`src/rtl/mod_reduce_arbiter.sv`:
```
// Round-robin share of one Barrett engine among NUM_REQ requesters; MODRED_ARB_TIMEOUT_EN adds a WAIT watchdog.
// Latency: accept -> eng_start next cycle -> rsp_valid the cycle after eng_done.
// Backpressure: response held in RESP until rsp_ready; req_ready stays 0 outside IDLE.
module mod_reduce_arbiter #(
    parameter int NUM_REQ        = 4,
    parameter int ID_W           = 2,
    parameter int DATA_WIDTH     = 48,
    parameter int Q_WIDTH        = 23,
    parameter int Q_DEFAULT      = 8380417,
    parameter int TIMEOUT_CYCLES = 15
) (
    input  logic                          clk,
    input  logic                          rst_n,
    input  logic [NUM_REQ-1:0]            req_valid,
    input  logic [NUM_REQ*DATA_WIDTH-1:0] req_data,
    output logic [NUM_REQ-1:0]            req_ready,
    output logic                          rsp_valid,
    input  logic                          rsp_ready,
    output logic [Q_WIDTH-1:0]            rsp_data,
    output logic [ID_W-1:0]               rsp_id,
    output logic                          rsp_err,
    input  logic                          cfg_we,
    input  logic [Q_WIDTH-1:0]            cfg_q,
    output logic                          busy,
    output logic                          eng_start,
    output logic [DATA_WIDTH-1:0]         eng_data_in,
    output logic [Q_WIDTH-1:0]            eng_q,
    input  logic                          eng_done,
    input  logic [Q_WIDTH-1:0]            eng_data_out
);

    typedef enum logic [1:0] {S_IDLE, S_ISSUE, S_WAIT, S_RESP} state_t;

    localparam logic [ID_W-1:0] LAST_ID = ID_W'(NUM_REQ - 1);

    state_t                  r_state;
    state_t                  w_state_nxt;
    logic [ID_W-1:0]         r_rr_ptr;
    logic [Q_WIDTH-1:0]      r_q;
    logic [DATA_WIDTH-1:0]   r_op;
    logic [ID_W-1:0]         r_id;
    logic [Q_WIDTH-1:0]      r_res;
    logic                    w_gnt_vld;
    logic [ID_W-1:0]         w_gnt_id;
    logic [DATA_WIDTH-1:0]   w_gnt_dat;
    logic                    w_accept;
    logic                    w_timeout;

`ifdef MODRED_ARB_TIMEOUT_EN
    logic                    r_err;
    logic [3:0]              r_tcnt;
    assign w_timeout = (r_state == S_WAIT) && !eng_done && (r_tcnt == 4'(TIMEOUT_CYCLES - 1));
    assign rsp_err   = r_err;
`else
    assign w_timeout = 1'b0;
    assign rsp_err   = 1'b0;
`endif

    // Search upward from rr_ptr with wrap; descending loop so the nearest valid wins.
    always_comb begin
        logic [ID_W:0] w_sum;
        w_gnt_vld = 1'b0;
        w_gnt_id  = '0;
        w_sum     = '0;
        for (int k = NUM_REQ - 1; k >= 0; k--) begin
            w_sum = {1'b0, r_rr_ptr} + (ID_W+1)'(k);
            if (w_sum >= (ID_W+1)'(NUM_REQ)) w_sum = w_sum - (ID_W+1)'(NUM_REQ);
            if (req_valid[w_sum[ID_W-1:0]]) begin
                w_gnt_vld = 1'b1;
                w_gnt_id  = w_sum[ID_W-1:0];
            end
        end
    end

    always_comb begin
        w_gnt_dat = '0;
        for (int k = 0; k < NUM_REQ; k++) begin
            if (ID_W'(k) == w_gnt_id) w_gnt_dat = req_data[k*DATA_WIDTH +: DATA_WIDTH];
        end
    end

    assign w_accept    = (r_state == S_IDLE) && !cfg_we && w_gnt_vld;
    assign req_ready   = w_accept ? (NUM_REQ'(1) << w_gnt_id) : '0;
    assign rsp_valid   = (r_state == S_RESP);
    assign rsp_data    = r_res;
    assign rsp_id      = r_id;
    assign busy        = (r_state != S_IDLE);
    assign eng_start   = (r_state == S_ISSUE);
    assign eng_data_in = r_op;
    assign eng_q       = r_q;

    always_comb begin
        w_state_nxt = r_state;
        case (r_state)
            S_IDLE:  if (w_accept) w_state_nxt = S_ISSUE;
            S_ISSUE: w_state_nxt = S_WAIT;
            S_WAIT:  if (eng_done || w_timeout) w_state_nxt = S_RESP;
            S_RESP:  if (rsp_ready) w_state_nxt = S_IDLE;
            default: w_state_nxt = S_IDLE;
        endcase
    end

    always_ff @(posedge clk or negedge rst_n) begin
        if (!rst_n) begin
            r_state <= S_IDLE;
        end else begin
            r_state <= w_state_nxt;
        end
    end

    always_ff @(posedge clk or negedge rst_n) begin
        if (!rst_n) begin
            r_rr_ptr <= '0;
            r_q      <= Q_WIDTH'(Q_DEFAULT);
            r_op     <= '0;
            r_id     <= '0;
            r_res    <= '0;
        end else begin
            // Modulus only moves in IDLE so an in-flight operation sees one Q.
            if (r_state == S_IDLE && cfg_we && cfg_q != '0) r_q <= cfg_q;
            if (w_accept) begin
                r_op <= w_gnt_dat;
                r_id <= w_gnt_id;
            end
            if (r_state == S_WAIT && eng_done) r_res <= eng_data_out;
            else if (w_timeout) r_res <= '0;
            if (r_state == S_RESP && rsp_ready) r_rr_ptr <= (r_id == LAST_ID) ? '0 : r_id + 1'b1;
        end
    end

`ifdef MODRED_ARB_TIMEOUT_EN
    always_ff @(posedge clk or negedge rst_n) begin
        if (!rst_n) begin
            r_err  <= 1'b0;
            r_tcnt <= '0;
        end else begin
            if (r_state == S_ISSUE) r_tcnt <= '0;
            else if (r_state == S_WAIT) r_tcnt <= r_tcnt + 1'b1;
            if (w_accept) r_err <= 1'b0;
            else if (w_timeout) r_err <= 1'b1;
        end
    end
`endif

endmodule
```
`config.mk`:
```
export PLATFORM = asap7
export DESIGN_NAME = mod_reduce_arbiter
export DESIGN_NICKNAME = d
export VERILOG_FILES = /design/src/rtl/mod_reduce_arbiter.sv
export SDC_FILE = /design/constraint.sdc
export NUM_CORES = 1
export LEC_CHECK = 0
export BUFFER_PORTS_ARGS = -buffer_cell BUFx2_ASAP7_75t_R
export CAP_MARGIN = 20
export CORE_MARGIN = 1.5
export CORE_UTILIZATION = 35
export CORNER = WC
export DETAILED_ROUTE_END_ITERATION = 6
export GPL_ROUTABILITY_DRIVEN = 1
export PLACE_DENSITY = 0.74
export REMOVE_ABC_BUFFERS = 1
export SKIP_CTS_REPAIR_TIMING = 1
export SLEW_MARGIN = 15
export SYNTH_ARGS = -nofsm -noshare
export SYNTH_HDL_FRONTEND = slang
export SYNTH_SLANG_ARGS = --single-unit
```
`constraint.sdc`:
```
# times in ps, capacitances in fF
create_clock -name clk -period 442 [get_ports clk]
set_input_delay 22.1 -clock clk [delete_from_list [all_inputs] [get_ports clk]]
set_output_delay 22.1 -clock clk [all_outputs]
set_load 1 [all_outputs]
```
# == Word level (Yosys, flattened, before mapping) ==
# Index checks and enable logic that the tools add are counted.
# word_totals
reg_bits,100
in_bits,247
out_inout_bits,104
elab_cells,76
# op_classes
n_addsub,8
magnitude_cmp,8
n_eq_ne,10
n_shift,1
muxes,31
n_reduce_logical,12
# ops
operator,n
$mux W48,4
$mux W2,12
$mux W23,1
$reduce_bool A23 Y1,1
$lt A2 B3 Y1 const B,4
$ge A3 B3 Y1 const B,3
$bmux W1 S2,4
$mux W1,8
$pmux W2 S4,1
$sub A2 B1 Y2 const B,4
$add A2 B2 Y3 const B,2
$eq A2 B2 Y1 const B,3
$logic_and A1 B1 Y1,6
$eq A2 B2 Y1 const A,2
$logic_not A2 Y1,2
$mux W4,1
$ne A2 B2 Y1 const B,2
$shl A1 B2 Y4 const A,1
$add A2 B1 Y3 const B,1
$ge A2 B3 Y1 const B,1
$reduce_and A3 Y1,1
$add A2 B1 Y2 const B,1
$eq A1 B2 Y1 const A,1
$eq A2 B1 Y1 const B,1
other kinds (3),3

# == Depth between registers and ports, before layout ==
# Gate-level depths: netlist of run 1.
# logic_depth
word_depth,14
ltp_mapped,9
depth_no_buf,5

# == Worst setup path before layout of run 1 ==
# Ideal clock, no wire load.
# synth_timing
kind,reg-to-reg
start,register r_rr_ptr[1]
end,register r_op[30] (netlist: eng_data_in[30])
setup_ps,34.0
arrival_time_ps,400.1
t_required_ps,408.0
path_slack_ps,7.8
stages_incl_launch_ff,9
path_buffers,3
synth_period_minus_slack_ps,434.2
cell_sequence,DFFASRHQNx1 > BUFx6f > INVx2 > AND4x1 > BUFx3 > BUFx6f > OA31x2 > OA21x2 > OA22x2
# synth_between
elab_chain_len,14
word_cells_on_any_way,40
classes_between,7 x add/sub; 4 x order compare; 3 x eq/ne; 24 x mux; 2 x reduce/logical
# synth_lines
element,line,rtl
from (decl),38,logic [ID_W-1:0] r_rr_ptr;
from (signal assigned),127,if (r_state == S_RESP && rsp_ready) r_rr_ptr <= (r_id == LAST_ID) ? '0 : r_id + 1'b1;
$add A2 B2 Y3,66,"w_sum = {1'b0, r_rr_ptr} + (ID_W+1)'(k);"
$ge A3 B3 Y1 or $sub A2 B1 Y2 (tied branches),67,if (w_sum >= (ID_W+1)'(NUM_REQ)) w_sum = w_sum - (ID_W+1)'(NUM_REQ);
$mux W2,67,
$bmux W1 S2,68,if (req_valid[w_sum[ID_W-1:0]]) begin
$mux W1 (implied by the code),68,
$mux W2 (4 in series),68,
$logic_not A2 Y1,78,if (ID_W'(k) == w_gnt_id) w_gnt_dat = req_data[k*DATA_WIDTH +: DATA_WIDTH];
$mux W48 (4 in series),78,
to (signal assigned),122,r_op <= w_gnt_dat;
to (decl),40,logic [DATA_WIDTH-1:0] r_op;
# Several ways; a longest one is shown, not always the timed one. The select of a mux whose other input is x is not followed.
# A chain may end at the register's enable or synchronous reset.

# == Final worst setup path of run 1 ==
# layout_timing
start,register r_rr_ptr[0]
end,output port req_ready[3]
# layout_between
elab_chain_len,11
word_cells_on_any_way,34
classes_between,7 x add/sub; 4 x order compare; 1 x shift; 21 x mux; 1 x reduce/logical
# layout_lines
element,line,rtl
$add A2 B2 Y3,66,
$ge A3 B3 Y1 or $sub A2 B1 Y2 (tied branches),67,
$mux W2,67,
$bmux W1 S2,68,
$mux W1 (implied by the code),68,
$mux W2 or $mux W1 (tied branches) (4 in series),68,
$shl A1 B2 Y4 or $logic_and A1 B1 Y1 (tied branches),"83, 82",
$mux W4 (*),83,assign req_ready = w_accept ? (NUM_REQ'(1) << w_gnt_id) : '0;
to (decl),16,"output logic [NUM_REQ-1:0] req_ready,"
# Every way passes the cells marked *; elsewhere a longest branch is shown, timed or not. The select of a mux whose other input is x is not followed.

==> flow_metrics.tcl, run 1 <==
set metrics [dict create \
    setup_tns_ps -1123 \
    synth_area_leaders "DFFASRHQNx1 38%, OA31x2 11%, OA21x2 7.8%, AO221x1 7.2%, OA22x2 7.2%" \
    grt_pass1_vias 8035 \
    power.total_uw 1420 \
    vias 10500 \
    core-area_um2 276 \
    track_usage 0.0918 \
    fin_cells 1508 \
    p_per_area_nw_per_um2 9100 \
    finalHoldViolations 0 \
    antenna_cells 0 \
    cp-start-kind "register" \
    synth.avg_cell_area_um2 0.148 \
    async_flop_share 1.00 \
    finalSetupViolCount 52 \
    syn-instance-count 668 \
    fin_skew_ps 6.72 \
    path_clk_slew_ps 48 \
    drt-pass1-iter-count 4 \
    num_io_pins 351 \
    drv_cap 0 \
    path_max_fanout 23 \
    final-max-slew-violation-count 0 \
    place_area_um2 130 \
    ys_ff_latch 100 \
    fill_cells 1289 \
    syn_area_um2 98.6 \
    vias_per_cell 6.95 \
    drive_gt1_frac 0.672 \
    m3RoutedLength_mm 1.64 \
    die_y_um 19.8 \
    ir_drop_uv 3120 \
    yosysWarnings 1 \
    cp.required_ps 420 \
    cts_made_buffers 9 \
    route.m4.wl_um 622 \
    cts_tree "done" \
    dieArea_um2 391 \
    ys_types 31 \
    p_leak_uw 1.69 \
    grt_pass1_wl_mm 4.51 \
    min_path_type "in2reg" \
    clockBufferDepth 2 \
    rows 61 \
    area_growth_pct 58.0 \
    worstSetupPathType "reg2out" \
    final_cell_area_um2 156 \
    port_buffers 349 \
    drtAntennaViolNets 0 \
    yosysTopAreaCell "DFFASRHQNx1" \
    placed_cells 1210 \
    wl_per_cell_um 2.46 \
    violations "negative setup slack" \
    period_share 1.11 \
    htree_levels 3 \
    grt_max_degree 52 \
    yosysMostFrequentCell "INVx1" \
    overflow 0 \
    die_w_um 19.8 \
    period_minus_slack_ps 490 \
    final_nets 1628 \
    cp.arrival_ps 468 \
    gp_congestion 0.571 \
    synth_top_area_frac 0.385 \
    status "finished with violations" \
    wl_m2_mm 1.16 \
    initial_core_util 0.357 \
    slew_headroom 0.537 \
    finalWorstSetupSlack_ps -48.4 \
    hpwlAfterDp_mm 2.39 \
    cts_root_buf "BUFx4" \
    first_iter_violations 272 \
    reg2reg_slack_ps -25 \
    fmax_mhz 2040 \
    synth_ff_type "DFFASRHQNx1" \
    drc 0 \
    rsz0062_at_grt "yes" \
    worst_slew_pin_slew_ps 148 \
    ys_seq_area_frac 0.385 \
    cp-end-kind "output port" \
    ys_top_cells_by_count "101 x INVx1, 100 x DFFASRHQNx1, 75 x OA21x2, 52 x OA211x2, 50 x BUFx2" \
    clk_latency_ps 99 \
    clkSinkCount 100 \
    drt-total-wl_mm 3.70 \
]
## logic make-up after synthesis
logic type                synth area share
DFF                                  0.385
other                             0.000888
and+or+nand+nor                     0.0751
AOI/OAI and AO/OA                    0.431
buffers and inverters                0.107
xor gates and xnor gates           0.00163
## through the flow
stage          hold slack [ps]  worst slack, ps   util
5_1_grt                   1.51            -67.2  0.565
3_5_place_dp              55.2             7.20  0.472
4_1_cts                  -67.3             -101  0.479
2_1_floorplan            -20.7             -328      -
3_3_place_gp              54.9             10.7  0.472
6_report                  5.22            -48.4  0.565
## sequential cells by signal (all words and copies together) (netlist names)
| signal | count |
|---|---|
| r_state | 2 |
| rsp_data | 23 |
| r_rr_ptr | 2 |
| rsp_id | 2 |
| eng_q | 23 |
| eng_data_in | 48 |
## power breakdown
part	switching [µW]	internal (µW)	total (µW)
sequential	52.1	371	423
combinational	382	492	875
clock	81.3	37.6	119
total	515	900	1420
## path summary, 6_finish.rpt
check                                         endpoint               startpoint  cells after the start
hold / removal                 r_rr_ptr[0]$_DFFE_PN0P_                rsp_ready                      4
max in group asynchronous        eng_q[15]$_DFFE_PN1P_                    rst_n                      5
hold reg to reg                  eng_q[12]$_DFFE_PN0P_    eng_q[12]$_DFFE_PN0P_                      2
min in group asynchronous  eng_data_in[28]$_DFFE_PN0P_                    rst_n                      5
setup / recovery                          req_ready[3]  r_rr_ptr[0]$_DFFE_PN0P_                      6
setup reg to reg           eng_data_in[37]$_DFFE_PN0P_  r_rr_ptr[1]$_DFFE_PN0P_                      9
## critical path, cell delays in order, from the launching register on
cell,delay (ps)
DFFASRHQNx1,96
BUFx6f,37
AO21x2,37
BUFx3,58
OA21x2,61
AND3x1,39
BUFx3,29
## final cells by class
cell class	instances	area, µm²	share of cell area
clock buffer	9	0.919	0.00590
clock inverter	7	0.933	0.00599
inverter	105	4.68	0.0301
multi-input combinational	396	50.3	0.323
sequential	100	37.9	0.243
tap	122	3.56	0.0228
tie	101	4.42	0.0284
timing repair buffer	668	53.0	0.340
## layout by cell type (no fill, tap or decap), types with 5 or more instances in the layout
| cell type | n |
|---|---|
| AND2x2 | 8 |
| AND3x1 | 6 |
| AO21x1 | 31 |
| AO221x1 | 48 |
| BUFx12f | 8 |
| BUFx2 | 609 |
| BUFx3 | 17 |
| BUFx4 | 9 |
| BUFx4f | 5 |
| BUFx6f | 20 |
| DFFASRHQNx1 | 100 |
| INVx1 | 101 |
| NAND2x1 | 25 |
| NOR2x1 | 28 |
| OA211x2 | 53 |
| OA21x2 | 75 |
| OA22x2 | 49 |
| OA31x2 | 48 |
| OR4x1 | 5 |
| TIEHIx1 | 100 |
## metal layers
| layer | share of wire | track usage |
|---|---|---|
| M2 | 0.31 | 0.190 |
| M3 | 0.44 | 0.160 |
| M6 | 0 | 0 |
| M5 | 0.076 | 0.0459 |
| M7 | 0 | 0 |
| M4 | 0.17 | 0.0621 |
(Power assumes the default switching activity.)
==> run 2: changes to the inputs <==
--- a/config.mk
+++ b/config.mk
@@ -7,6 +7,7 @@
 export LEC_CHECK = 0
 export BUFFER_PORTS_ARGS = -buffer_cell BUFx2_ASAP7_75t_R
 export CAP_MARGIN = 20
+export CORE_ASPECT_RATIO = 0.9
 export CORE_MARGIN = 1.5
 export CORE_UTILIZATION = 35
 export CORNER = WC
==> run 2 against run 1 <==
Against the previous run: the flow still finishes with violations (negative setup slack); design area down 0.39%; register-to-register slack worse by 13 ps; critical path type unchanged; clock power about the same.
==> flow_metrics.tcl, run 2 (synthesis gave the netlist of run 1 again) <==
set metrics [dict create \
    dieArea_um2 391 \
    min_path_type "in2reg" \
    finalSetupViolCount 52 \
    period_minus_slack_ps 491 \
    cp.arrival_ps 469 \
    reg2reg_depth 9 \
    fin_skew_ps 8.24 \
    drive_gt1_frac 0.671 \
    drt-total-wl_mm 3.65 \
    initial_core_util 0.356 \
    final_common_cell "BUFx2" \
    power_frac_clock 0.085 \
    hpwlAfterDp_mm 2.40 \
    hold_depth 4 \
    power_switching_uw 520 \
    die_y_um 18.9 \
    path_max_fanout 5 \
    final_cell_mix "610 x BUFx2, 101 x INVx1, 100 x DFFASRHQNx1, 100 x TIEHIx1, 75 x OA21x2" \
    setup_tns_ps -1440 \
    p_leak_uw 1.62 \
    p_per_area_nw_per_um2 9220 \
    core-area_um2 277 \
    cp.required_ps 420 \
    power.total_uw 1430 \
    drc 0 \
    wl_per_cell_um 2.43 \
    gp_congestion 0.558 \
    ir_drop_uv 2750 \
    cp-start-kind "register" \
    fin_cells 1501 \
    die_w_um 20.7 \
    fmax_mhz 2040 \
    power.share.sequential 0.297 \
    final-max-slew-violation-count 0 \
    clockBufferDepth 2 \
    drv_cap 0 \
    fill_cells 1298 \
    final_cell_area_um2 155 \
    first_iter_violations 216 \
    final_core_util 0.561 \
    area_growth_pct 57.4 \
    finalWorstSetupSlack_ps -48.9 \
    worst_slew_pin_slew_ps 144 \
    p_int_uw 909 \
    violations "negative setup slack" \
    drtAntennaViolNets 0 \
    grt_pass1_wl_mm 4.52 \
    place_area_um2 130 \
    grt_max_degree 53 \
    cts_tree "done" \
    track_usage 0.0907 \
    antenna_cells 0 \
    vias 10300 \
    grt_pass1_vias 7884 \
    num_io_pins 351 \
    overflow 0 \
    swShare 0.364 \
    comb_power_share 0.618 \
    drt-pass1-iter-count 5 \
    slew_headroom 0.550 \
    final_nets 1627 \
    port_buffers 349 \
    cp-end-kind "output port" \
    register_area_um2 37.9 \
    clk_latency_ps 100 \
    htree_levels 3 \
    rsz0062_at_grt "yes" \
    period_share 1.11 \
    multiInputGateArea_um2 50.3 \
    placed_cells 1204 \
    cts_root_buf "BUFx4" \
    finalHoldViolations 0 \
    cts_made_buffers 9 \
    path_clk_slew_ps 48 \
    rows 58 \
    status "finished with violations" \
    worstSetupPathType "reg2out" \
    largest_reg_flops 48 \
    vias_per_cell 6.88 \
    clkSinkCount 100 \
]
## run 2: cell count changes in the layout (fill, tap and decap cells not counted), sizes merged
cell | before | now
OA211 | 53 | 52
INV | 111 | 110
CKINVDC | 1 | 2
## run 2: routing by layer
metal | track usage | vias to the layer above | routed length (µm)
M1 | - | 3745 | -
M2 | 0.197 | 5369 | 1180
M3 | 0.153 | 1008 | 1590
M4 | 0.0605 | 207 | 614
M5 | 0.0435 | 0 | 267
M6 | 0 | 0 | 0
M7 | 0 | - | 0
## run 2: path summary, 6_finish.rpt
kind	start	to	slack, ps
max in group asynchronous	rst_n	eng_q[13]$_DFFE_PN1P_	339
min in group asynchronous	rst_n	eng_q[1]$_DFFE_PN0P_	23
worst max register to register	r_rr_ptr[0]$_DFFE_PN0P_	eng_data_in[14]$_DFFE_PN0P_	-38
worst min-delay path	cfg_q[9]	eng_q[9]$_DFFE_PN0P_	8
worst min register to register	eng_q[8]$_DFFE_PN0P_	eng_q[8]$_DFFE_PN0P_	102
worst max-delay path	r_rr_ptr[0]$_DFFE_PN0P_	req_ready[3]	-49
## run 2: power by group through the flow
stage / Clock (µW) / Sequential (µW) / Combinational (µW)
global route: 131 / 429 / 923
CTS: 126 / 423 / 745
global placement: 0 / 429 / 737
finish: 122 / 424 / 884
floorplan: 0 / 429 / 496
detailed placement: 0 / 431 / 743
## run 2: per-stage QoR
step,worst slack (ps),hold WS [ps]
2_1_floorplan,-328,-20.7
3_3_place_gp,8.38,58.5
3_5_place_dp,3.30,58.9
4_1_cts,-93.1,-62.9
5_1_grt,-69.3,0.554
6_report,-48.9,8.44
## run 2: critical path, stage by stage, from the launching register on
cell and delay, ps:
DFFASRHQNx1 119, BUFx3 46, BUFx4f 31, AOI221x1 33, OA22x2 47, BUFx6f 28, AND3x1 37, BUFx3 29
## run 2: area by class of cell
type                            count  area share
Clock buffer                        9     0.00592
Clock inverter                      7     0.00761
Inverter                          105      0.0301
Multi-Input combinational cell    395       0.324
Sequential cell                   100       0.244
Tap cell                          116      0.0218
Tie cell                          101      0.0285
Timing Repair Buffer              668       0.337
==> run 3: changes to the inputs <==
--- a/config.mk
+++ b/config.mk
@@ -5,6 +5,7 @@
 export SDC_FILE = /design/constraint.sdc
 export NUM_CORES = 1
 export LEC_CHECK = 0
+export ABC_AREA = 1
 export BUFFER_PORTS_ARGS = -buffer_cell BUFx2_ASAP7_75t_R
 export CAP_MARGIN = 20
 export CORE_ASPECT_RATIO = 0.9
@@ -13,7 +14,8 @@
 export CORNER = WC
 export DETAILED_ROUTE_END_ITERATION = 6
 export GPL_ROUTABILITY_DRIVEN = 1
-export PLACE_DENSITY = 0.74
+export PLACE_DENSITY = 0.71
+export RECOVER_POWER = 100
 export REMOVE_ABC_BUFFERS = 1
 export SKIP_CTS_REPAIR_TIMING = 1
 export SLEW_MARGIN = 15
==> constraint.sdc (replaced) <==
# times in ps, capacitances in fF
create_clock -name clk -period 424 [get_ports clk]
set_input_delay 21.2 -clock clk [delete_from_list [all_inputs] [get_ports clk]]
set_output_delay 21.2 -clock clk [all_outputs]
set_load 1 [all_outputs]
==> run 3 against run 2 <==
Against the previous run: the flow finishes with violations (negative hold slack, max-slew violations, negative setup slack); setup slack worse by 150 ps; routed wire length up 18%; global-route usage down 0.30 points; first-iteration DRC count down 6.9%; power up 110%; synthesized area up 29%; utilization up 0.42 points; critical path depth up 6; critical endpoint is now req_ready[0]; largest power group unchanged; final cell count up 35%.
==> flow_metrics.tcl, run 3 <==
set metrics [dict create \
    ys_types 31 \
    cp-end-kind "output port" \
    cp.arrival_ps 601 \
    rsz0062_at_grt "yes" \
    port_buffers 349 \
    hpwlAfterDp_mm 3.02 \
    gp_congestion 0.567 \
    die_w_um 23.1 \
    reg2reg_depth 17 \
    setup_tns_ps -7578 \
    initial_core_util 0.356 \
    grt_pass1_wl_mm 5.44 \
    violations "negative hold slack, max-slew violations, negative setup slack" \
    min_path_type "in2reg" \
    syn-instance-count 1010 \
    worst_slew_pin_slew_ps 330 \
    cp.required_ps 403 \
    syn_area_um2 127 \
    synth_top_area_frac 0.298 \
    clk_latency_ps 104 \
    yosysMostFrequentCell "INVx1" \
    final_cell_mix "743 x BUFx2, 322 x INVx1, 100 x DFFASRHQNx1, 100 x TIEHIx1, 99 x AOI21x1" \
    wl_per_cell_um 2.13 \
    m3RoutedLength_mm 2.05 \
    vias_per_cell 6.13 \
    rows 66 \
    p_per_area_nw_per_um2 14600 \
    yosysWarnings 1 \
    period_minus_slack_ps 622 \
    dieArea_um2 487 \
    route.m4.wl_um 698 \
    vias 12400 \
    slew_headroom -0.0310 \
    first_iter_violations 201 \
    power.total_uw 2950 \
    track_usage 0.0877 \
    ys_ff_latch 100 \
    cts_root_buf "BUFx4" \
    cp-start-kind "register" \
    area_growth_pct 59.0 \
    clockBufferDepth 2 \
    path_max_fanout 8 \
    whs_ps -28.4 \
    largest_reg_flops 48 \
    cts_made_buffers 9 \
    finalWorstSetupSlack_ps -198 \
    period_share 1.47 \
    fin_skew_ps 9.53 \
    final-max-slew-violation-count 37 \
    final_nets 2134 \
    drt-pass1-iter-count 3 \
    drive_gt1_frac 0.519 \
    status "finished with violations" \
    num_io_pins 351 \
    path_clk_slew_ps 55 \
    worstSetupPathType "reg2out" \
    comb_power_share 0.805 \
    p_leak_uw 2.08 \
    p_int_uw 1510 \
    async_flop_share 1.00 \
    hold_depth 5 \
    htree_levels 3 \
    ir_drop_uv 7710 \
    finalHoldViolations 48 \
    drt-total-wl_mm 4.30 \
    die_y_um 21.1 \
    cts_tree "done" \
    finalSetupViolCount 55 \
    drc 0 \
    final_common_cell "BUFx2" \
    power.share.sequential 0.149 \
    synth_ff_type "DFFASRHQNx1" \
    ys_top_cells_by_count "325 x INVx1, 100 x DFFASRHQNx1, 99 x AOI21x1, 98 x NOR3x1, 90 x NOR2x1" \
    ys_seq_area_frac 0.298 \
    drtAntennaViolNets 0 \
    antenna_cells 0 \
    core-area_um2 358 \
    yosysTopAreaCell "DFFASRHQNx1" \
    clkSinkCount 100 \
    power_switching_uw 1430 \
    grt_pass1_vias 9910 \
    synth_area_leaders "DFFASRHQNx1 30%, NOR3x1 12%, INVx1 11%, AOI211x1 9.9%, AOI21x1 9.1%" \
    overflow 0 \
    fmax_mhz 1610 \
    drv_cap 0 \
    swShare 0.486 \
    synth.avg_cell_area_um2 0.126 \
    power_frac_clock 0.045 \
    grt_max_degree 43 \
    wl_m2_mm 1.38 \
]
-- run 3: cell types whose count changed after synthesis, moves of 52 or more --
cell	previous run	this run
NOR3x1	2	98
INVx1	101	325
AOI211x1	1	72
AOI21x1	0	99
OA211x2	52	0
NOR2x1	28	90
-- run 3: routing by layer --
layer,vias up,track usage,part of all wire
M1,4721,-,-
M2,6479,0.195,0.32
M3,1035,0.155,0.48
M4,164,0.0593,0.16
M5,2,0.0245,0.040
M6,0,0,0
M7,-,0,0
-- run 3: power by group through the flow --
stage          sequential (µW)  clock [µW]  combinational [µW]
6_report                   440         134                2370
5_1_grt                    446         144                2480
4_1_cts                    440         137                1920
3_5_place_dp               448           0                1920
3_3_place_gp               446           0                1900
2_1_floorplan              449           0                 994
-- run 3: critical path, stage by stage (launching register included) --
cell and delay [ps]:
DFFASRHQNx1 102, BUFx6f 39, XOR2x2 52, BUFx3 35, NOR2x2 18, NOR2x1 22, AOI21x1 26, NAND2x2 21
NAND2x2 32, BUFx6f 36, INVx4 13, NAND2x2 34, NOR2x1 27, BUFx3 33
-- run 3: cell type report --
| type | count | area (µm²) |
|---|---|---|
| clock buffer | 9 | 0.919 |
| multi-input combinational | 512 | 71.9 |
| clock inverter | 7 | 1.46 |
| sequential | 100 | 37.9 |
| tie | 101 | 4.42 |
| tap | 132 | 3.85 |
| fill | 1515 | 156 |
| timing repair buffer | 833 | 67.3 |
| inverter | 330 | 14.6 |
-- run 3: final timing paths --
path                                          endpoint                    start  slack (ps)
hold / removal             eng_data_in[30]$_DFFE_PN0P_            req_data[174]         -28
setup reg to reg           eng_data_in[32]$_DFFE_PN0P_  r_rr_ptr[0]$_DFFE_PN0P_        -166
setup / recovery                          req_ready[0]  r_rr_ptr[0]$_DFFE_PN0P_        -198
hold reg to reg                   eng_q[4]$_DFFE_PN0P_     eng_q[4]$_DFFE_PN0P_          97
min in group asynchronous      rsp_data[4]$_DFFE_PN0P_                    rst_n          53
max in group asynchronous        eng_q[20]$_DFFE_PN1P_                    rst_n         251
-- run 3: through the flow --
step	utilization	setup WS, ps	instances	area, µm²	hold slack, ps
final	0.565	-198	2024	202	-28.4
after global routing	0.565	-230	2024	202	-33.0
after CTS	0.466	-255	1651	167	-85.3
after detailed placement	0.460	-141	1635	165	42.4
after global placement	0.460	-134	1635	165	42.5
after floorplan	-	-1150	1043	125	-21.6
-- run 3: cells by family after synthesis --
family,Yosys count,synth area share
xor gates and xnor gates,3,0.00378
and+or+nand+nor,251,0.271
other,2,0.000687
AOI/OAI and AO/OA,258,0.257
DFF,100,0.298
buffers and inverters,396,0.170
